===== src/rtl/us_delay_timer.sv =====
// us_delay_timer
// Converts the 1us tick from the tick generator into a programmable
// microsecond delay with a start/busy/done handshake. It also watches the
// spacing between ticks while running and aborts with a sticky err_gap flag
// when a tick goes missing.
//
// Handshake: start is sampled only in IDLE, where it is always accepted.
// len_us is captured in that same cycle. busy is high for every cycle spent
// in RUN. done is a single-cycle pulse that is raised only when the delay
// completes normally; an abort, a tick gap or a reset never raise it.
// start and len_us are ignored while busy.
module us_delay_timer #(
    parameter int          LEN_W   = 16,
    parameter logic [15:0] GAP_MAX = 16'd200
) (
    input  logic             clk_sys,
    input  logic             rst,
    input  logic             pluse_us,
    input  logic             start,
    input  logic [LEN_W-1:0] len_us,
    input  logic             abort,
    output logic             busy,
    output logic             done,
    output logic [LEN_W-1:0] elapsed_us,
    output logic             err_gap,
    output logic [1:0]       dbg_state
);

    typedef enum logic [1:0] {
        ST_IDLE = 2'd0,
        ST_RUN  = 2'd1,
        ST_DONE = 2'd2
    } state_t;

    localparam logic [LEN_W-1:0] LEN_ONE  = {{(LEN_W-1){1'b0}}, 1'b1};
    localparam logic [15:0]      GAP_LAST = GAP_MAX - 16'd1;

    state_t             state_q, state_d;
    logic [LEN_W-1:0]   remain_q;
    logic [15:0]        gap_cnt_q;

    // Decoded actions for the datapath, produced by the next-state logic
    logic               accept;    // start taken in IDLE
    logic               count;     // tick counted in RUN
    logic               gap_inc;   // RUN cycle with no tick and no abort
    logic               gap_trip;  // tick gap exceeded, run abandoned

    assign dbg_state = state_q;

    // State register
    always_ff @(posedge clk_sys or posedge rst) begin
        if (rst) begin
            state_q <= ST_IDLE;
        end else begin
            state_q <= state_d;
        end
    end

    // Next-state and datapath-action decode; abort has priority over ticks
    always_comb begin
        state_d  = state_q;
        accept   = 1'b0;
        count    = 1'b0;
        gap_inc  = 1'b0;
        gap_trip = 1'b0;
        case (state_q)
            ST_IDLE: begin
                if (start) begin
                    accept  = 1'b1;
                    state_d = (len_us != '0) ? ST_RUN : ST_DONE;
                end
            end
            ST_RUN: begin
                if (abort) begin
                    state_d = ST_IDLE;
                end else if (pluse_us) begin
                    count = 1'b1;
                    if (remain_q == LEN_ONE) begin
                        state_d = ST_DONE;
                    end
                end else if (gap_cnt_q >= GAP_LAST) begin
                    gap_trip = 1'b1;
                    state_d  = ST_IDLE;
                end else begin
                    gap_inc = 1'b1;
                end
            end
            ST_DONE: begin
                state_d = ST_IDLE;
            end
            default: begin
                state_d = ST_IDLE;
            end
        endcase
    end

    // Registered handshake outputs, decoded from the next state
    always_ff @(posedge clk_sys or posedge rst) begin
        if (rst) begin
            busy <= 1'b0;
            done <= 1'b0;
        end else begin
            busy <= (state_d == ST_RUN);
            done <= (state_d == ST_DONE);
        end
    end

    // Remaining/elapsed tick counters, tick-gap watchdog and sticky error
    always_ff @(posedge clk_sys or posedge rst) begin
        if (rst) begin
            remain_q   <= '0;
            elapsed_us <= '0;
            gap_cnt_q  <= '0;
            err_gap    <= 1'b0;
        end else begin
            if (accept) begin
                remain_q   <= len_us;
                elapsed_us <= '0;
                gap_cnt_q  <= '0;
                err_gap    <= 1'b0;
            end
            if (count) begin
                remain_q  <= remain_q - LEN_ONE;
                gap_cnt_q <= '0;
                if (elapsed_us != '1) begin
                    elapsed_us <= elapsed_us + LEN_ONE;
                end
            end
            if (gap_inc && (gap_cnt_q != 16'hFFFF)) begin
                gap_cnt_q <= gap_cnt_q + 16'd1;
            end
            if (gap_trip) begin
                err_gap <= 1'b1;
            end
        end
    end

endmodule


===== config.mk =====
export PLATFORM = ihp-sg13g2
export DESIGN_NAME = us_delay_timer
export DESIGN_NICKNAME = d
export VERILOG_FILES = /design/src/rtl/us_delay_timer.sv
export SDC_FILE = /design/constraint.sdc
export NUM_CORES = 1
export LEC_CHECK = 0
export BUFFER_PORTS_ARGS = -buffer_cell sg13g2_buf_2
export CORE_ASPECT_RATIO = 1.1
export CORE_MARGIN = 30
export CORE_UTILIZATION = 57
export CTS_BUF_LIST = sg13g2_buf_8
export DETAILED_ROUTE_END_ITERATION = 7
export GPL_TIMING_DRIVEN = 0
export PLACE_DENSITY = 0.85
export SYNTH_ARGS = -nofsm -noshare
export SYNTH_HDL_FRONTEND = slang
export SYNTH_SLANG_ARGS = --single-unit
export TNS_END_PERCENT = 50

===== constraint.sdc =====
create_clock -name clk_sys -period 1.65 [get_ports clk_sys]
set_input_delay 0.33 -clock clk_sys [delete_from_list [all_inputs] [get_ports clk_sys]]
set_output_delay 0.33 -clock clk_sys [all_outputs]
set_load 0.03 [all_outputs]

==> Yosys cells after proc, flatten, opt, wreduce, memory -nomap -nowiden <==
Cells that the tools add are included.
Widths: inputs -> output; s select.
{ "word_totals": {"regBits": 53, "input_bits": 21, "elab_cells": 53, "output_inout_bits": 21} }
{ "classes": {"eq_ne": 6, "addsub": 3, "mux": 30, "n_lt_le_gt_ge": 1, "reduce_logical": 6} }
{ "ops": {"columns": ["cell", "count"], "rows": [
  ["$mux 16", 8],
  ["$add 16x1->16 const B", 2],
  ["$ne 16x16->1 const B", 2],
  ["$eq 16x1->1 const B", 1],
  ["$ge 16x8->1 const B", 1],
  ["$reduce_bool 16->1", 1],
  ["$sub 16x1->16 const B", 1],
  ["$mux 1", 15],
  ["$mux 2", 6],
  ["$eq 2x1->1 const B", 2],
  ["$pmux 2 s2", 1],
  ["$reduce_bool 2->1", 2],
  ["$reduce_bool 3->1", 1],
  ["$eq 2x2->1 const B", 1],
  ["$logic_not 2->1", 1],
  ["$logic_and 1x1->1", 1]
]} }

==> Longest topological paths before layout <==
Gate-level depths: netlist of the first run.
{ "depth": {"ltp_word": 7, "ltp_mapped": 7, "ltp_nobuf": 5} }

==> Worst setup path after synthesis of the first run <==
Ideal clock, no wire load.
{ "synth_path": {"kind": "reg-to-reg", "start": "register elapsed_us[0]", "end": "register elapsed_us[1]", "slack_ns": 0.469, "required_time_ns": 1.522, "synth_period_minus_slack_ns": 1.181, "n_path_buf": 1, "stages_incl_launch_ff": 7, "setup_ns": 0.128, "t_arrival_ns": 1.053, "cell_sequence": "dfrbpq_1 -> nand3_1 -> or2_1 -> or4_1 -> buf_4 -> and4_1 -> nor3_2"} }
{ "synth_via": {"elab_chain_cells": 3, "elab_cells_between_ends": 4, "cone_classes": "1 x add/sub; 1 x eq/ne; 2 x mux"} }
{ "synth_rtl": {"columns": ["item", "line_no", "text"], "rows": [
  ["start: declaration", "24", "output logic [LEN_W-1:0] elapsed_us,"],
  ["start signal: assignment", "126", "elapsed_us <= elapsed_us + LEN_ONE;"],
  ["$add 16x1->16 or $ne 16x16->1 (tied branches)", "126, 125", null],
  ["$mux 16 *", "125", "if (elapsed_us != '1) begin"],
  ["$mux 16 *", "122", "if (count) begin"]
]} }
Mark *: on every way between the ends. The rest lies on a longest branch, timed or not.
A chain may end at the register's enable or synchronous reset.

==> Worst setup path after layout of the first run <==
{ "layout_path": {"start": "register state_q[0], in the netlist dbg_state[0]", "end": "register remain_q[11]"} }
{ "layout_via": {"elab_chain_cells": 3, "elab_cells_between_ends": 6, "cone_classes": "1 x eq/ne; 3 x mux; 2 x reduce/logical"} }
{ "layout_rtl": {"columns": ["item", "line_no", "text"], "rows": [
  ["start: declaration", "38", "state_t state_q, state_d;"],
  ["start signal: assignment", "55", "state_q <= state_d;"],
  ["$eq 2x1->1 or $logic_not 2->1 (tied branches)", "66", "case (state_q)"],
  ["$mux 1", "66", null],
  ["$mux 16 or $reduce_bool 2->1 (tied branches)", null, null],
  ["end signal: assignment", "117", "remain_q <= len_us;"],
  ["end signal: assignment", "123", "remain_q <= remain_q - LEN_ONE;"],
  ["end: declaration", "39", "logic [LEN_W-1:0] remain_q;"]
]} }
Several ways; a longest one is shown, not always the timed one.

==> flow_summary_export.csv, run 1 <==
group,metric,value,unit
timing,fin_skew,3.72,ps
timing,tns,0,ps
timing,drv_fanout,0,
flow_run,drv_cap,0,
worst_setup_path,r2r_slack,190,ps
clock_tree,cts_max_level,3,
synth,synth_nets,297,
worst_setup_path,crit_path_top_delay_cell,"dfrbpq_1",
global_routing,grt_first_pass_wirelength,15000,um
drt,drt_iter0_drc,168,
synth,syn_area_per_cell,15.8,um2
clock_tree,cts_resized,0,
synth,syn_inst,276,
cells_and_area,finalNonFillerCells,346,
drt,num_vias,2358,
timing,hold_viol_final,0,
timing,min_period_over_period,0.885,
worst_setup_path,critPathCaptureType,"flip-flop",
power,power_density,511,nW/um2
placement,gp_congestion,0.541,
clock_tree,clock_latency,170,ps
cells_and_area,drive_gt1_frac,0.205,
clock_tree,cts_made_buffers,9,
worst_setup_path,worstRegToRegCells,8,
min_path,hp-class,"flip-flop to flip-flop",
clock_tree,hold_buffers,0,
floorplanning,io_pins,42,
worst_setup_path,crit_end,"remain_q[11]",
synth,yosysSeqAreaShare,0.482,
worst_setup_path,path_depth,8,
power,ir_drop,5070,uV
synth,yosys.area.top_type,"dfrbpq_1",
floorplanning,nWellTaps,0,
worst_setup_path,r2r-end,"remain_q[11]",
power,p_leak,179,nW
timing,slew_viol_final,0,
power,p_int,0.00206,W
cells_and_area,final_cell_mix,"45 x buf_2, 43 x dfrbpq_1, 27 x a21oi_1",
cells_and_area,antenna_cells,0,
clock_tree,cts_setup_buffers,0,
synth,ys_types,31,
worst_setup_path,path_cells,"nand2_1 -> nor2_2 -> buf_1 -> nor2_1 -> buf_2 -> buf_1 -> a22oi_1 -> nand3b_1",
worst_setup_path,crit_type,"flip-flop to flip-flop",
power,p_clk_frac,0.264,
power,swShare,0.207,
clock_tree,cts.sink_count,43,
cells_and_area,final_nets,364,
drt,drc,0,
global_routing,antenna_found_initial,0,
worst_setup_path,r2r_start,"dbg_state[0]",
worst_setup_path,critPathTopFamily,"simple AND/OR/NAND/NOR gates",
worst_setup_path,cp_common_cell,"buf_1",
floorplanning,design.core.area,7530,um2
worst_setup_path,slowest_delay,260,ps
global_routing,first_global_vias,2288,
synth,synth-seq-cells,43,
worst_setup_path,worstPathRequired,1700,ps
worst_setup_path,path_buf_inv,3,
cells_and_area,area_growth,16.5,%
timing,worst_slew_pin_slew,410,ps
worst_setup_path,startpoint,"dbg_state[0]",
floorplanning,dieArea,21800,um2
synth,synth-main-ff-cell,"dfrbpq_1",
floorplanning,rows,24,
drt,dr.pass1.iters,4,
clock_tree,clkTransAtPathRegs,30,ps
cells_and_area,fillers,382,
power,p_seq_frac,0.624,
global_routing,grt.overflow.total,0,
drt,drtAntennaViolNets,0,
clock_tree,cts.path.max_buffers,2,
timing,slew-limit-headroom,0.837,
timing,rsz0062_at_grt,"no",
placement,dp.cells,332,
worst_setup_path,cp_max_fo,8,
floorplanning,die_width,143,um
worst_setup_path,cp-start-kind,"flip-flop",
placement,hpwl,7620,um
synth,yosysWarningCount,1,
timing,finalSetupViolCount,0,
drt,vias_per_cell,6.82,
floorplanning,initial_core_util,0.580,
run_status,status,"finished clean",
timing,period_needed,1460,ps
clock_tree,tritoncts,"built",
worst_setup_path,cp_data_arrival_time,1510,ps
power,power.switching,0.000539,W
drt,routed_wl,9750,um
power,power_frac_comb,0.113,
placement,numPortBuffers,41,
synth,netlist_area,4370,um2
synth,synth_top_area_frac,0.482,
clock_tree,cts_root_buf,"buf_8",
global_routing,track_usage,0.0611,
floorplanning,die_h,152,um
synth,synth_area_leaders,"dfrbpq_1 48%, a21oi_1 5.6%, o21ai_1 5.2%, nand2_1 4.2%, nor3_2 3.7%",
global_routing,grt_max_degree,9,
timing,max_freq,0.684,GHz
drt,wire_per_inst,28.2,um
cells_and_area,final_common_cell,"buf_2",
-- area by class of cell --
class / instances / area, um2 / share of cell area
multi-input cells: 209 / 2100 / 0.412
clock buffers: 9 / 212 / 0.0417
clock inverters: 5 / 27.2 / 0.00535
inverters: 13 / 70.8 / 0.0139
flip-flops and latches: 43 / 2110 / 0.414
plain buffers: 11 / 94.3 / 0.0185
repair buffers: 56 / 481 / 0.0945
-- synthesized netlist by cell type (5+ instances only) --
library cell  number
dfrbpq_1          43
a21oi_1           27
nand2_1           25
o21ai_1           25
nand3_1           16
nor2_1            15
inv_1             13
and2_1            12
nor3_1            11
nor3_2            10
nor4_1             8
a22oi_1            7
and4_1             7
nand4_1            7
or2_1              7
buf_1              6
a21o_1             5
-- power by group through the flow --
| stage | combinational (W) | sequential (W) | clock [W] |
|---|---|---|---|
| 6_report | 0.000293 | 0.00162 | 0.000687 |
| 3_3_place_gp | 0.000267 | 0.00163 | 0 |
| 3_5_place_dp | 0.000289 | 0.00163 | 0 |
| 2_1_floorplan | 0.000181 | 0.00162 | 0 |
| 5_1_grt | 0.000321 | 0.00163 | 0.000731 |
| 4_1_cts | 0.000292 | 0.00162 | 0.000696 |
-- sequential cells by signal, summed over array words and instances, names as in the netlist --
signal,cells
done,1
elapsed_us,16
gap_cnt_q,8
remain_q,16
err_gap,1
dbg_state,1
-- cells by family after synthesis --
| kind of cell | synth area share |
|---|---|
| simple gates | 0.319 |
| buf+inv | 0.0378 |
| flops | 0.482 |
| mux | 0.00831 |
| xor+xnor | 0.00664 |
| compound gates | 0.147 |
-- tightest hold or removal path, cell delays in order, from the launching register on --
cell      delay (ps)
dfrbpq_1         170
nand2_1           40
o21ai_1           40
-- metrics by stage --
stage / worst slack [ps] / cell area [um2] / hold slack, ps / power, W / util
after floorplan: 362 / 4370 / 284 / 0.00181 / -
after global placement: 16.3 / 4740 / 273 / 0.00190 / 0.629
after detailed placement: 76.2 / 4850 / 276 / 0.00192 / 0.644
after CTS: 188 / 5090 / 284 / 0.00261 / 0.676
after global routing: 37.1 / 5090 / 318 / 0.00269 / 0.676
final: 189 / 5090 / 285 / 0.00260 / 0.676
-- how the worst min path moves through the flow --
| stage | startpoint | endpoint | slack (ps) | cells past startpoint |
|---|---|---|---|---|
| after global routing | err_gap | err_gap | 320 | 2 |
| after floorplan | remain_q[14] | remain_q[14] | 280 | 2 |
| after CTS | err_gap | err_gap | 280 | 2 |
| after global placement | err_gap | err_gap | 270 | 2 |
| after detailed placement | err_gap | err_gap | 280 | 2 |
| final | err_gap | err_gap | 280 | 2 |
-- per-layer routing --
layer,track usage,vias up,wire [um]
Metal1,-,1172,-
Metal2,0.153,1097,4920
Metal3,0.0959,89,4390
Metal4,0.000817,0,442
Metal5,0,-,0
Power figures use the tool's default switching activity.
==> inputs of run 2 (changes only) <==
--- a/config.mk
+++ b/config.mk
@@ -8,11 +8,11 @@
 export BUFFER_PORTS_ARGS = -buffer_cell sg13g2_buf_2
 export CORE_ASPECT_RATIO = 1.1
 export CORE_MARGIN = 30
-export CORE_UTILIZATION = 57
-export CTS_BUF_LIST = sg13g2_buf_8
+export CORE_UTILIZATION = 45
+export CTS_BUF_LIST = sg13g2_buf_4 sg13g2_buf_8
 export DETAILED_ROUTE_END_ITERATION = 7
 export GPL_TIMING_DRIVEN = 0
-export PLACE_DENSITY = 0.85
+export PLACE_DENSITY = 0.7
 export SYNTH_ARGS = -nofsm -noshare
 export SYNTH_HDL_FRONTEND = slang
 export SYNTH_SLANG_ARGS = --single-unit
==> flow_summary_export.csv, run 2 (same netlist as run 1, synthesis figures left out) <==
group,metric,value,unit
global_routing,grt_first_pass_wirelength,14600,um
timing,rsz0062_at_grt,"no",
floorplanning,die_width,154,um
clock_tree,clock_latency,230,ps
drt,drt_iter0_drc,156,
worst_setup_path,cp_data_arrival_time,1530,ps
placement,dpl-instance-area,4850,um2
cells_and_area,final_common_cell,"buf_2",
power,total_power,0.00236,W
power,ir_drop,7390,uV
drt,drtAntennaViolNets,0,
worst_setup_path,critPathTopFamily,"buffers and inverters",
clock_tree,cts.sink_count,43,
timing,hold_viol_final,0,
worst_setup_path,cp_max_fo,8,
cells_and_area,finalNonFillerCells,346,
timing,drv_fanout,0,
cells_and_area,design_area,5010,um2
clock_tree,cts_setup_buffers,0,
clock_tree,cts_root_buf,"buf_4",
clock_tree,cts_made_buffers,9,
drt,num_vias,2239,
worst_setup_path,crit_type,"flip-flop to flip-flop",
clock_tree,tritoncts,"built",
cells_and_area,final_cell_mix,"45 x buf_2, 43 x dfrbpq_1, 27 x a21oi_1",
worst_setup_path,cp-start-kind,"flip-flop",
drt,wire_per_inst,27.1,um
placement,dp_slack,93.0,ps
cells_and_area,final_nets,364,
cells_and_area,final_core_util,0.524,
global_routing,antenna_found_initial,0,
global_routing,grt_busiest_layer,"Metal2",
placement,gp_congestion,0.504,
global_routing,first_global_vias,2267,
timing,max_freq,0.709,GHz
floorplanning,initial_core_util,0.457,
timing,finalSetupViolCount,0,
worst_setup_path,path_buf_inv,3,
power,p_leak,300,nW
floorplanning,design.core.area,9550,um2
worst_setup_path,path_cells,"nand2_1 -> nor2_2 -> buf_1 -> nor2_1 -> buf_2 -> buf_1 -> a22oi_1 -> nand3b_1",
drt,vias_per_cell,6.47,
floorplanning,io_pins,42,
flow_run,drv_cap,0,
worst_setup_path,crit_path_top_delay_cell,"dfrbpq_1",
global_routing,grt_max_degree,9,
clock_tree,clkTransAtPathRegs,50,ps
min_path,hp-class,"input port to flip-flop",
drt,dr.pass1.iters,4,
drt,drc,0,
timing,slew_viol_final,0,
placement,numPortBuffers,41,
timing,slew-limit-headroom,0.844,
drt,routed_wl,9370,um
timing,setup_ws,240,ps
cells_and_area,top_regs,"elapsed_us x16, remain_q x16, gap_cnt_q x8",
clock_tree,cts_max_level,3,
global_routing,track_usage,0.0523,
global_routing,grt_use_metal3,0.0819,
worst_setup_path,worstPathRequired,1770,ps
cells_and_area,antenna_cells,0,
worst_setup_path,slowest_delay,260,ps
global_routing,grt_util_metal4,0.000733,
timing,worst_slew_pin_slew,392,ps
timing,min_period_over_period,0.854,
timing,period_needed,1410,ps
floorplanning,die_h,163,um
floorplanning,dieArea,25100,um2
timing,fin_skew,6.36,ps
global_routing,grt.overflow.total,0,
cells_and_area,area_growth,14.6,%
clock_tree,hold_buffers,0,
run_status,status,"finished clean",
floorplanning,rows,27,
placement,dp.cells,332,
clock_tree,cts.path.max_buffers,2,
worst_setup_path,cp_common_cell,"buf_1",
power,power_density,471,nW/um2
cells_and_area,drive_gt1_frac,0.205,
clock_tree,cts_resized,0,
floorplanning,nWellTaps,0,
global_routing,grt_use_metal2,0.133,
placement,hpwl,7420,um
worst_setup_path,critPathCaptureType,"flip-flop",
run 2: cell count changes in the layout (fill, tap and decap cells not counted):
cell | previous run | this run
buf_4 | 1 | 10
buf_8 | 9 | 0
run 2: metal layers:
metal   vias to the layer above  share of wire  wire length (um)
Metal1                     1163              -                 -
Metal2                     1013           0.52              4890
Metal3                       63           0.44              4150
Metal4                        0          0.035               330
Metal5                        -              0                 0
run 2: worst paths after layout:
path,slack (ps),startpoint,depth (start not counted),endpoint
max,240,dbg_state[0],8,remain_q[11]
min,260,len_us[2],3,remain_q[2]
max reg2reg,240,dbg_state[0],8,remain_q[11]
min reg2reg,290,err_gap,2,err_gap
max in group asynchronous,820,rst,4,gap_cnt_q[7]
min in group asynchronous,530,rst,3,remain_q[6]
run 2: area by class of cell:
cell class	count	area, um2
inverter	13	70.8
timing repair buffer	56	481
sequential	43	2110
multi-input combinational	209	2100
buffer	11	94.3
fill	577	4550
clock buffer	9	131
clock inverter	5	27.2
run 2: metrics by stage:
step / TNS [ps] / hold slack [ps]
after global placement: -344 / 272
after floorplan: 0 / 284
after detailed placement: 0 / 277
final: 0 / 259
after CTS: 0 / 251
after global routing: 0 / 260
run 2: power by group:
group          internal (W)  switching [W]
clock              0.000210       0.000247
sequential          0.00154      0.0000748
combinational      0.000109       0.000179
run 2: worst min-delay path, delay by kind of cell:
kind / cells / cell delay [ps]
AOI/OAI and AO/OA: 1 / 40
and+or+nand+nor: 1 / 30
buffers and inverters: 1 / 60
==> inputs of run 3 (changes only) <==
--- a/config.mk
+++ b/config.mk
@@ -12,7 +12,7 @@
 export CTS_BUF_LIST = sg13g2_buf_4 sg13g2_buf_8
 export DETAILED_ROUTE_END_ITERATION = 7
 export GPL_TIMING_DRIVEN = 0
-export PLACE_DENSITY = 0.7
+export PLACE_DENSITY_LB_ADDON = 0.05
 export SYNTH_ARGS = -nofsm -noshare
 export SYNTH_HDL_FRONTEND = slang
 export SYNTH_SLANG_ARGS = --single-unit
==> flow_summary_export.csv, run 3 (same netlist as run 1, synthesis figures left out) <==
group,metric,value,unit
floorplanning,nWellTaps,0,
floorplanning,io_pins,42,
timing,hold_slack,272,ps
worst_setup_path,cp_data_arrival_time,1630,ps
cells_and_area,area_growth,14.6,%
power,ir_drop,4970,uV
clock_tree,cts_resized,0,
floorplanning,die_h,163,um
cells_and_area,final_common_cell,"buf_2",
cells_and_area,final_nets,364,
timing,slew-limit-headroom,0.848,
drt,dr.pass1.iters,4,
worst_setup_path,r2r_slack,130,ps
drt,drc,0,
floorplanning,die_width,154,um
timing,period_needed,1520,ps
global_routing,grt_first_pass_wirelength,15000,um
floorplanning,design.core.area,9550,um2
timing,drv_fanout,0,
clock_tree,cts_root_buf,"buf_4",
placement,numPortBuffers,41,
floorplanning,dieArea,25100,um2
worst_setup_path,critPathCaptureType,"flip-flop",
timing,max_freq,0.657,GHz
timing,worst_slew_pin_slew,381,ps
clock_tree,hold_buffers,0,
worst_setup_path,slowest_delay,240,ps
clock_tree,clkTransAtPathRegs,50,ps
min_path,hp-class,"input port to flip-flop",
floorplanning,rows,27,
power,total_power,0.00237,W
power,power_density,473,nW/um2
timing,finalSetupViolCount,0,
drt,drt_iter0_drc,169,
timing,fin_skew,10.7,ps
worst_setup_path,startpoint,"dbg_state[0]",
drt,num_vias,2298,
worst_setup_path,r2r_start,"dbg_state[0]",
placement,hpwl,7630,um
worst_setup_path,cp_common_cell,"buf_1",
worst_setup_path,path_cells,"nor2_1 -> and2_1 -> buf_1 -> buf_2 -> buf_1 -> buf_2 -> buf_1 -> nor3_1",
worst_setup_path,crit_end,"elapsed_us[11]",
worst_setup_path,cp_max_fo,8,
clock_tree,cts_setup_buffers,0,
worst_setup_path,worstPathRequired,1750,ps
cells_and_area,drive_gt1_frac,0.205,
worst_setup_path,cp-start-kind,"flip-flop",
cells_and_area,top_regs,"elapsed_us x16, remain_q x16, gap_cnt_q x8",
worst_setup_path,r2r-end,"elapsed_us[11]",
worst_setup_path,crit_path_top_delay_cell,"dfrbpq_1",
drt,vias_per_cell,6.64,
run_status,status,"finished clean",
timing,rsz0062_at_grt,"no",
drt,wire_per_inst,28.3,um
worst_setup_path,crit_type,"flip-flop to flip-flop",
timing,hold_viol_final,0,
drt,routed_wl,9800,um
flow_run,drv_cap,0,
global_routing,grt.overflow.total,0,
global_routing,grt_max_degree,9,
placement,gp_congestion,0.505,
cells_and_area,final_cell_mix,"45 x buf_2, 43 x dfrbpq_1, 27 x a21oi_1",
timing,slew_viol_final,0,
clock_tree,cts_made_buffers,9,
drt,drtAntennaViolNets,0,
min_path,min_from,"len_us[2]",
timing,min_period_over_period,0.923,
worst_setup_path,worstRegToRegCells,8,
clock_tree,tritoncts,"built",
clock_tree,clock_latency,240,ps
clock_tree,cts_max_level,3,
power,p_leak,298,nW
global_routing,first_global_vias,2258,
cells_and_area,antenna_cells,0,
clock_tree,cts.sink_count,43,
clock_tree,cts.path.max_buffers,2,
global_routing,antenna_found_initial,0,
global_routing,track_usage,0.0543,
floorplanning,initial_core_util,0.457,
run 3: cell counts in the layout (fill, tap and decap cells not counted):
Identical to the previous run, type by type.
run 3: where the power goes:
part	internal, W	switching [W]	total (W)
combinational	0.000109	0.000184	0.000293
sequential	0.00154	0.0000748	0.00161
clock	0.000210	0.000252	0.000462
total	0.00186	0.000512	0.00237
run 3: worst min-delay path by stage:
| stage | to | cells past startpoint |
|---|---|---|
| 4_1_cts | remain_q[2] | 3 |
| 3_5_place_dp | err_gap | 2 |
| 2_1_floorplan | remain_q[14] | 2 |
| 5_1_grt | remain_q[13] | 3 |
| 6_report | remain_q[2] | 3 |
| 3_3_place_gp | err_gap | 2 |
run 3: stage by stage:
| step | instance area [um2] | cells | utilization | setup TNS [ps] | setup WS [ps] |
|---|---|---|---|---|---|
| floorplan | 4370 | 276 | - | 0 | 362 |
| global placement | 4740 | 317 | 0.496 | -1440 | -40.2 |
| detailed placement | 4850 | 332 | 0.508 | 0 | 31.3 |
| CTS | 5010 | 346 | 0.524 | 0 | 127 |
| global route | 5010 | 346 | 0.524 | 0 | 21.3 |
| finish | 5010 | 346 | 0.524 | 0 | 127 |
run 3: cell type report:
class | count | area (um2)
fillers | 581 | 4550
repair buffers | 56 | 481
multi-input cells | 209 | 2100
clock inverters | 5 | 27.2
flip-flops and latches | 43 | 2110
plain buffers | 11 | 94.3
inverters | 13 | 70.8
clock buffers | 9 | 131
run 3: per-layer routing:
layer	wire, um	vias to the layer above	GRT usage
Metal2	5200	1067	0.140
Metal5	0	-	0
Metal3	4330	64	0.0841
Metal4	264	0	0.000183
Metal1	-	1167	-
run 3: critical path, delay by kind of cell, from the launching register on:
family / cells / cell delay [ps]
buf+inv: 5 / 830
flops: 1 / 240
simple gates: 3 / 330
